**config.mk**
```make
export PLATFORM = asap7
export DESIGN_NAME = fetch_redirect_ctrl
export DESIGN_NICKNAME = d
export VERILOG_FILES = /design/src/rtl/fetch_redirect_ctrl.sv
export SDC_FILE = /design/constraint.sdc
export NUM_CORES = 1
export LEC_CHECK = 0
export BUFFER_PORTS_ARGS = -buffer_cell BUFx2_ASAP7_75t_R
export CAP_MARGIN = 40
export CORE_ASPECT_RATIO = 1.1
export CORE_MARGIN = 0.75
export CORE_UTILIZATION = 40
export CORNER = WC
export DETAILED_ROUTE_END_ITERATION = 10
export PLACE_DENSITY = 0.62
export SLEW_MARGIN = 30
export SYNTH_ARGS = -nofsm -noshare
export SYNTH_HDL_FRONTEND = slang
export SYNTH_SLANG_ARGS = --single-unit
```
**constraint.sdc**
```tcl
# times in ps, capacitances in fF
create_clock -name clk -period 570 [get_ports clk]
set_input_delay 114 -clock clk [delete_from_list [all_inputs] [get_ports clk]]
set_output_delay 114 -clock clk [all_outputs]
set_load 5 [all_outputs]
```
**src/rtl/fetch_redirect_ctrl.sv**
```systemverilog
// Fetch PC sequencer: advances/holds the PC, applies execute-stage redirects
// (deferred until instruction memory is ready) and raises a timed flush window.
module fetch_redirect_ctrl #(
  parameter int unsigned PC_WIDTH     = 20,
  parameter int unsigned RESET_PC     = 0,
  parameter int unsigned FLUSH_CYCLES = 2,
  parameter int unsigned CNT_WIDTH    = 16
) (
  input  logic                 clk,
  input  logic                 rst_n,
  input  logic                 stall_in,
  input  logic                 imem_ready_in,
  input  logic                 redirect_valid_in,
  input  logic [PC_WIDTH-1:0]  redirect_pc_in,
  output logic [PC_WIDTH-1:0]  pc_out,
  output logic                 fetch_valid_out,
  output logic                 flush_out,
  output logic                 redirect_ack_out,
  output logic [CNT_WIDTH-1:0] redirect_cnt_out
);

  localparam int unsigned FC_W = (FLUSH_CYCLES > 1) ? $clog2(FLUSH_CYCLES) : 1;

  typedef enum logic [1:0] {RUN, HOLD, FLUSH} state_t;

  state_t                state, state_next;
  logic [PC_WIDTH-1:0]   pc_q, pc_next;
  logic [PC_WIDTH-1:0]   target_q, target_next;
  logic [FC_W-1:0]       flush_cnt, flush_cnt_next;
  logic [CNT_WIDTH-1:0]  cnt_q, cnt_next;
  logic                  do_apply;
  logic [PC_WIDTH-1:0]   apply_target;
  logic [PC_WIDTH-1:0]   pc_inc;

  assign pc_inc = pc_q + PC_WIDTH'(4);

  always_ff @(posedge clk or negedge rst_n) begin
    if (!rst_n) begin
      state     <= RUN;
      pc_q      <= PC_WIDTH'(RESET_PC);
      target_q  <= '0;
      flush_cnt <= '0;
      cnt_q     <= '0;
    end else begin
      state     <= state_next;
      pc_q      <= pc_next;
      target_q  <= target_next;
      flush_cnt <= flush_cnt_next;
      cnt_q     <= cnt_next;
    end
  end

  always_comb begin
    state_next       = state;
    pc_next          = pc_q;
    target_next      = target_q;
    flush_cnt_next   = flush_cnt;
    cnt_next         = cnt_q;
    fetch_valid_out  = 1'b0;
    flush_out        = 1'b0;
    redirect_ack_out = 1'b0;
    do_apply         = 1'b0;
    apply_target     = '0;

    case (state)
      RUN: begin
        if (redirect_valid_in) begin
          flush_out = 1'b1;
          if (imem_ready_in) begin
            do_apply     = 1'b1;
            apply_target = redirect_pc_in;
          end else begin
            target_next = {redirect_pc_in[PC_WIDTH-1:2], 2'b00};
            state_next  = HOLD;
          end
        end else begin
          fetch_valid_out = imem_ready_in & ~stall_in;
          if (fetch_valid_out) pc_next = pc_inc;
        end
      end
      HOLD: begin
        flush_out = 1'b1;
        if (imem_ready_in) begin
          do_apply     = 1'b1;
          apply_target = target_q;
        end
      end
      FLUSH: begin
        flush_out       = 1'b1;
        fetch_valid_out = imem_ready_in & ~stall_in;
        if (fetch_valid_out) pc_next = pc_inc;
        if (flush_cnt == '0) state_next = RUN;
        else                 flush_cnt_next = flush_cnt - FC_W'(1);
      end
      default: state_next = RUN;
    endcase

    // A single-cycle window is fully covered by the accepting cycle itself.
    if (do_apply) begin
      redirect_ack_out = 1'b1;
      pc_next          = {apply_target[PC_WIDTH-1:2], 2'b00};
      if (cnt_q != '1) cnt_next = cnt_q + CNT_WIDTH'(1);
      if (FLUSH_CYCLES <= 1) begin
        state_next = RUN;
      end else begin
        state_next     = FLUSH;
        flush_cnt_next = FC_W'(FLUSH_CYCLES - 1);
      end
    end
  end

  assign pc_out           = pc_q;
  assign redirect_cnt_out = cnt_q;

endmodule

```
==> results.py, run 1 <==
metrics = {
    "status": {
        "outcome": "complete, no violations",
    },
    "clock_tree": {
        "clk_latency_ps": 86,
        "ctsHoldBuffers": 0,
        "post_cts_resized": 0,
        "cts_max_path_buffers": 2,
        "cts_tree": "built",
        "cts_buffers": 5,
        "htree_num_levels": 2,
        "postCtsSetupBuffers": 0,
        "path_clk_slew_ps": 45,
        "root_buffer": "BUFx4",
        "cts_sinks": 55,
    },
    "floorplanning": {
        "core-area_um2": 108,
        "die_y_um": 12.6,
        "dieWidth_um": 11.6,
        "pin_count": 64,
        "num_rows": 40,
        "start_util_pct": 41.2,
        "die_area_um2": 146,
    },
    "layout": {
        "area_delta_synth_final_pct": 21.5,
        "final_nets": 458,
        "drive_gt1_share_pct": 26.7,
        "num-fill-cells": 597,
        "diodes": 0,
        "mostFrequentLayoutCells": "BUFx2 (68), INVx1 (61), DFFASRHQNx1 (55), TIEHIx1 (55), AO21x1 (34)",
        "instances_no_fill": 514,
        "final_common_cell": "BUFx2",
    },
    "worst_setup_path": {
        "required_ps": 456,
        "reg2reg_depth": 5,
        "worstReg2RegEnd": "pc_out[19]",
        "crit_path_end_kind": "output pin",
        "reg2reg_from": "pc_out[3]",
        "crit_path_end": "fetch_valid_out",
        "cp-startpoint": "state[0]",
        "worstSetupPathType": "reg -> out",
        "start_kind": "register",
        "reg2reg_slack_ps": 54,
        "path_max_fanout": 7,
        "arrival_ps": 434,
    },
    "synthesis": {
        "synthDistinctLibCells": 33,
        "netlist.area_leader.share_pct": 46.7,
        "syn-cell-area_um2": 44.6,
        "syn_area_per_cell_um2": 0.140,
        "ys_warn_count": 1,
        "synth_xor_area_share_pct": 5.13,
        "async_flop_share_pct": 100,
        "ys.flop_type": "DFFASRHQNx1",
        "synthTopCellsByArea": "DFFASRHQNx1 (47%), AO21x1 (6.7%), INVx1 (6.0%)",
        "synth-simple-area-share_pct": 16.5,
        "synth-seq-area-share_pct": 46.7,
        "synth_area_leader_cell": "DFFASRHQNx1",
        "synthAdderAreaFrac_pct": 0,
        "ys_ff_latch": 55,
        "synth_compound_area_share_pct": 22.3,
        "synth_comb_area_leader": "compound AO/OA/AOI/OAI gates",
        "syn_inst": 318,
    },
    "pwr": {
        "power.leakage_uw": 0.457,
        "powerDensity_nw_per_um2": 7780,
        "peakVddDrop_mv": 2.43,
    },
    "routing": {
        "wl_per_cell_um": 1.85,
        "drtAntennaViolNets": 0,
        "viasPerCell": 6.57,
        "vias": 3375,
        "drc": 0,
        "first_pass_iters": 3,
        "totalWireLength_um": 951,
        "drtIter0Drc": 63,
    },
    "placed_design": {
        "detailedPlace.worstSlack_ps": 60.9,
        "io_buffers": 59,
        "gp_congestion": 0.548,
        "place_inst": 506,
        "dpl.hpwl_um": 699,
    },
    "grt": {
        "gr-total-overflow": 0,
        "grt_use_total_pct": 8.12,
        "grt_pass1_vias": 3153,
        "grt_first_pass_wirelength_um": 1550,
        "grt_max_degree": 35,
    },
    "timing": {
        "fin_tns_setup_ps": 0,
        "finalCritPeriodShare_pct": 96.1,
        "fin_skew_ps": 6.22,
        "hold_ws_ps": 41.7,
        "hold_viol": 0,
        "fin_crit_ps": 548,
        "setup_slack_ps": 22.1,
        "report.final.slew_viol_count": 0,
        "setup_violations": 0,
        "worstMarginPinSlew_ps": 159,
        "grt_setup_unrepaired": "false",
        "fmax_mhz": 1830,
        "relSlewSlack_pct": 50.3,
    },
    "job": {
        "cap_violations": 0,
    },
    "min_path": {
        "hold_path.class": "in -> async",
    },
}
per-layer routing:
metal / up-vias / wire length, um / GRT usage, %
M1: 1252 / - / -
M2: 1880 / 345 / 18.1
M3: 211 / 494 / 16.9
M4: 32 / 89 / 2.76
M5: 0 / 22 / 1.90
M6: 0 / 0 / 0
M7: - / 0 / 0
cell families after synthesis:
kind of cell | count (synthesis)
buf+inv | 80
other cells | 2
simple gates | 78
flops | 55
xor+xnor | 14
compound gates | 89
through the flow:
step | power, uW | cell area (um^2) | utilization, %
floorplan | 328 | 47.0 | -
global placement | 372 | 53.3 | 49.1
detailed placement | 374 | 53.3 | 49.1
CTS | 424 | 54.3 | 50.0
global route | 439 | 54.3 | 50.0
finish | 422 | 54.3 | 50.0
where the power goes:
part	leakage (uW)	internal, uW	switching, uW	total (uW)
Clock	0.0163	22.4	28.3	50.7
Sequential	0.132	138	33.7	172
Combinational	0.309	85.9	114	200
Total	0.457	246	176	422
worst max-delay path, cell delays in order, from the launching register on:
cell	delay [ps]
DFFASRHQNx1	126
AND3x1	93
NAND2x1	50
INVx1	30
BUFx2	48
cell type report:
type / instances / area (um^2) / area share, %
flip-flops and latches: 55 / 20.8 / 38.4
multi-input cells: 181 / 19.6 / 36.1
repair buffers: 71 / 5.31 / 9.78
inverters: 62 / 2.73 / 5.03
tie cells: 57 / 2.49 / 4.60
well taps: 80 / 2.33 / 4.30
clock buffers: 7 / 0.860 / 1.59
clock inverters: 1 / 0.0875 / 0.161
cells in the mapped netlist, types with 3 or more instances:
cell and number:
XNOR2x2 11, AND3x1 3, AO221x1 3, OAI21x1 9
OR5x1 3, NOR2x1 24, OA21x2 6, AO21x1 34
AND2x2 9, NAND2x1 8, DFFASRHQNx1 55, AOI21x1 3
OR4x1 10, BUFx2 17, XNOR2x1 3, INVx1 61
OR4x2 4, OR3x1 13, AO32x1 22
flip-flops by register name, indices dropped and copies added (netlist names):
signal            cells
redirect_cnt_out     16
pc_out               18
target_q             18
flush_cnt             1
state                 2
worst min path at each step:
stage | startpoint | depth (start not counted) | end | slack [ps]
floorplan | pc_out[19] | 1 | pc_out[19] | 80
global placement | pc_out[19] | 1 | pc_out[19] | 83
detailed placement | pc_out[19] | 1 | pc_out[19] | 84
CTS | rst_n | 1 | target_q[4] | 44
global route | rst_n | 1 | target_q[14] | 44
finish | rst_n | 1 | target_q[14] | 42
Power figures use the tool's default switching activity.
==> inputs of run 2 (changes only) <==
--- a/config.mk
+++ b/config.mk
@@ -13,6 +13,7 @@
 export CORNER = WC
 export DETAILED_ROUTE_END_ITERATION = 10
 export PLACE_DENSITY = 0.62
+export RECOVER_POWER = 100
 export SLEW_MARGIN = 30
 export SYNTH_ARGS = -nofsm -noshare
 export SYNTH_HDL_FRONTEND = slang
==> run 2 against run 1 <==
Compared with the run above: worst hold slack improved by 11 ps; via count hardly changed; critical endpoint unchanged; count of clock-buffer cells in the layout did not move; clock skew grew 0.11 ps; critical path depth stayed put; highest routed layer unchanged.
==> results.py, run 2 (synthesis results as in run 1) <==
metrics = {
    "clock_tree": {
        "cts_sinks": 55,
        "cts_max_path_buffers": 2,
        "post_cts_resized": 0,
        "htree_num_levels": 2,
        "root_buffer": "BUFx4",
        "clk_latency_ps": 87,
        "cts_tree": "built",
        "path_clk_slew_ps": 46,
        "ctsHoldBuffers": 0,
        "cts_buffers": 5,
        "postCtsSetupBuffers": 0,
    },
    "placed_design": {
        "io_buffers": 59,
        "gp_congestion": 0.548,
        "dpl.hpwl_um": 699,
        "detailedPlace.worstSlack_ps": 60.9,
        "place_inst": 506,
    },
    "pwr": {
        "seq_power_share_pct": 40.7,
        "switching_share_pct": 41.6,
        "internal_power_uw": 246,
        "clockPowerShare_pct": 12.0,
        "peakVddDrop_mv": 2.43,
        "finalPower_uw": 422,
        "powerDensity_nw_per_um2": 7800,
        "power.switching_uw": 176,
        "power.leakage_uw": 0.451,
        "p_comb_share_pct": 47.2,
    },
    "grt": {
        "grt_use_total_pct": 8.12,
        "gr-total-overflow": 0,
        "grt_pass1_vias": 3153,
        "grt_max_degree": 35,
        "grt_first_pass_wirelength_um": 1550,
    },
    "routing": {
        "viasPerCell": 6.56,
        "drt-m2-wl_um": 345,
        "drtAntennaViolNets": 0,
        "drtIter0Drc": 63,
        "totalWireLength_um": 952,
        "wl_per_cell_um": 1.85,
        "wl_m4_um": 88,
        "drc": 0,
        "m3_length_um": 495,
        "vias": 3373,
        "first_pass_iters": 3,
        "top_layer_used": "M5",
    },
    "layout": {
        "final_common_cell": "BUFx2",
        "multi_input_area_um2": 19.6,
        "mostFrequentLayoutCells": "BUFx2 (71), INVx1 (62), DFFASRHQNx1 (55), TIEHIx1 (55), AO21x1 (34)",
        "num-fill-cells": 599,
        "diodes": 0,
        "instances_no_fill": 514,
        "regArea_um2": 20.8,
        "area_delta_synth_final_pct": 21.2,
        "drive_gt1_share_pct": 26.3,
        "final_nets": 458,
    },
    "min_path": {
        "hold_path.class": "in -> reg",
    },
    "timing": {
        "fmax_mhz": 1820,
        "relSlewSlack_pct": 27.4,
        "fin_tns_setup_ps": 0,
        "finalCritPeriodShare_pct": 96.2,
        "hold_viol": 0,
        "setup_slack_ps": 21.7,
        "report.final.slew_viol_count": 0,
        "fin_crit_ps": 548,
        "worstMarginPinSlew_ps": 232,
        "setup_violations": 0,
        "fin_skew_ps": 6.33,
        "grt_setup_unrepaired": "false",
    },
    "floorplanning": {
        "die_y_um": 12.6,
        "num_rows": 40,
        "die_area_um2": 146,
        "core-area_um2": 108,
        "pin_count": 64,
        "start_util_pct": 41.2,
        "dieWidth_um": 11.6,
    },
    "worst_setup_path": {
        "crit_path_end_kind": "output pin",
        "worstSetupPathType": "reg -> out",
        "path_max_fanout": 7,
        "required_ps": 456,
        "start_kind": "register",
        "arrival_ps": 434,
    },
    "status": {
        "outcome": "complete, no violations",
    },
    "job": {
        "cap_violations": 0,
    },
}
-- run 2: worst paths after layout --
check                                  startpoint              end  slack [ps]  depth (start not counted)
worst max-delay path                     state[0]  fetch_valid_out          22                          4
worst min-delay path            redirect_pc_in[9]      target_q[9]          52                          2
worst max register to register          pc_out[3]       pc_out[19]          54                          5
worst min register to register         pc_out[19]       pc_out[19]          83                          1
max in group asynchronous                   rst_n       pc_out[18]         316                          2
min in group asynchronous                   rst_n     target_q[14]          65                          1
-- run 2: metal layers --
metal	GRT usage, %	up-vias
M7	0	-
M6	0	0
M5	1.90	0
M4	2.76	32
M3	16.9	209
M2	18.1	1880
M1	-	1252
-- run 2: cell type report --
type / count / area share (%)
Clock buffer: 7 / 1.59
Clock inverter: 1 / 0.162
Inverter: 62 / 5.01
Multi-Input combinational cell: 181 / 36.2
Sequential cell: 55 / 38.5
Tap cell: 80 / 4.31
Tie cell: 57 / 4.61
Timing Repair Buffer: 71 / 9.57
-- run 2: critical path, cell delays in order (launching register included) --
cell,delay [ps]
DFFASRHQNx1,126
AND3x1,93
NAND2x1,50
INVx1,30
BUFx2,48
-- run 2: power groups by stage --
stage	combinational, uW	clock (uW)	sequential (uW)
after global placement	199	0	173
after floorplan	157	0	171
after CTS	201	51.9	172
after global routing	210	54.0	175
after detailed placement	200	0	174
final	199	50.8	172
-- run 2: stage by stage --
stage	hold slack (ps)	utilization, %	cell area, um^2
6_report	52.4	49.9	54.1
5_1_grt	48.6	49.9	54.1
4_1_cts	43.8	50.0	54.3
3_5_place_dp	84.3	49.1	53.3
3_3_place_gp	83.0	49.1	53.3
2_1_floorplan	79.7	-	47.0
==> inputs of run 3 (changes only) <==
--- a/config.mk
+++ b/config.mk
@@ -13,7 +13,7 @@
 export CORNER = WC
 export DETAILED_ROUTE_END_ITERATION = 10
 export PLACE_DENSITY = 0.62
-export RECOVER_POWER = 100
+export RECOVER_POWER = 25
 export SLEW_MARGIN = 30
 export SYNTH_ARGS = -nofsm -noshare
 export SYNTH_HDL_FRONTEND = slang
==> run 3 against run 2 <==
Compared with the run above: critical path depth stayed put; sequential power hardly changed; first-iteration DRC count stayed put; largest cell class unchanged.
==> results.py, run 3 (synthesis results as in run 1) <==
metrics = {
    "routing": {
        "wl_per_cell_um": 1.85,
        "drc": 0,
        "viasPerCell": 6.57,
        "vias": 3377,
        "drtAntennaViolNets": 0,
        "drtIter0Drc": 63,
        "first_pass_iters": 3,
        "totalWireLength_um": 952,
    },
    "timing": {
        "report.final.slew_viol_count": 0,
        "grt_setup_unrepaired": "false",
        "finalCritPeriodShare_pct": 96.1,
        "fin_skew_ps": 6.22,
        "fin_tns_setup_ps": 0,
        "setup_violations": 0,
        "worstMarginPinSlew_ps": 232,
        "fmax_mhz": 1830,
        "fin_crit_ps": 548,
        "hold_viol": 0,
        "relSlewSlack_pct": 27.4,
    },
    "min_path": {
        "hold_path.class": "in -> reg",
        "min_to": "target_q[9]",
        "worstHoldPathCells": 2,
        "worstHoldStart": "redirect_pc_in[9]",
    },
    "clock_tree": {
        "path_clk_slew_ps": 45,
        "htree_num_levels": 2,
        "cts_sinks": 55,
        "cts_buffers": 5,
        "post_cts_resized": 0,
        "root_buffer": "BUFx4",
        "clk_latency_ps": 86,
        "cts_max_path_buffers": 2,
        "postCtsSetupBuffers": 0,
        "cts_tree": "built",
        "ctsHoldBuffers": 0,
    },
    "worst_setup_path": {
        "path_max_fanout": 7,
        "start_kind": "register",
        "reg2reg_depth": 5,
        "worstSetupPathType": "reg -> out",
        "arrival_ps": 434,
        "crit_path_end_kind": "output pin",
        "reg2reg_slack_ps": 54,
        "required_ps": 456,
        "reg2reg_from": "pc_out[3]",
        "worstReg2RegEnd": "pc_out[19]",
    },
    "grt": {
        "grt_pass1_vias": 3153,
        "grt_max_degree": 35,
        "grt_use_total_pct": 8.12,
        "grt_first_pass_wirelength_um": 1550,
        "gr-total-overflow": 0,
    },
    "layout": {
        "final_common_cell": "BUFx2",
        "final_nets": 458,
        "diodes": 0,
        "mostFrequentLayoutCells": "BUFx2 (70), INVx1 (61), DFFASRHQNx1 (55), TIEHIx1 (55), AO21x1 (34)",
        "instances_no_fill": 514,
        "drive_gt1_share_pct": 26.7,
        "area_delta_synth_final_pct": 21.4,
    },
    "floorplanning": {
        "die_area_um2": 146,
        "num_rows": 40,
        "die_y_um": 12.6,
        "core-area_um2": 108,
        "pin_count": 64,
        "start_util_pct": 41.2,
        "dieWidth_um": 11.6,
    },
    "placed_design": {
        "dpl.hpwl_um": 699,
        "gp_congestion": 0.548,
        "place_inst": 506,
        "io_buffers": 59,
    },
    "status": {
        "outcome": "complete, no violations",
    },
    "job": {
        "cap_violations": 0,
    },
    "pwr": {
        "power.leakage_uw": 0.455,
        "peakVddDrop_mv": 2.43,
        "powerDensity_nw_per_um2": 7790,
    },
}
-- run 3: worst max-delay path by stage --
stage,startpoint,endpoint,cells past startpoint
global route,state[0],fetch_valid_out,4
finish,state[0],fetch_valid_out,4
floorplan,pc_out[5],pc_out[19],5
global placement,pc_out[3],pc_out[19],5
detailed placement,pc_out[3],pc_out[19],5
CTS,state[0],fetch_valid_out,4
-- run 3: area by class of cell --
type | instances | area (um^2)
fill | 598 | 54.3
sequential | 55 | 20.8
multi-input combinational | 181 | 19.6
timing repair buffer | 71 | 5.25
inverter | 62 | 2.73
tie | 57 | 2.49
tap | 80 | 2.33
clock buffer | 7 | 0.860
clock inverter | 1 | 0.0875
-- run 3: critical path: stages (launching register included) --
cell and delay, ps:
DFFASRHQNx1 126, AND3x1 93, NAND2x1 50, INVx1 30
BUFx2 48
-- run 3: per-stage QoR --
stage	utilization [%]	total power (uW)	worst slack [ps]	area, um^2	hold WS, ps
after floorplan	-	328	75.8	47.0	79.7
after global placement	49.1	372	65.0	53.3	83.0
after detailed placement	49.1	374	60.9	53.3	84.3
after CTS	50.0	424	23.8	54.3	43.8
after global routing	50.0	439	8.76	54.2	48.6
final	50.0	422	22.1	54.2	52.6
-- run 3: power breakdown --
group / switching, uW / internal [uW]
registers: 33.7 / 138
logic: 114 / 85.7
clock network: 28.3 / 22.4
total: 176 / 246
-- run 3: metal layers --
metal	part of all wire (%)	vias up	global-route usage (%)	routed length (um)
M2	36	1885	18.1	345
M7	0	-	0	0
M3	52	208	16.9	495
M1	-	1252	-	-
M4	9.1	32	2.76	87
M5	2.3	0	1.90	22
M6	0	0	0	0
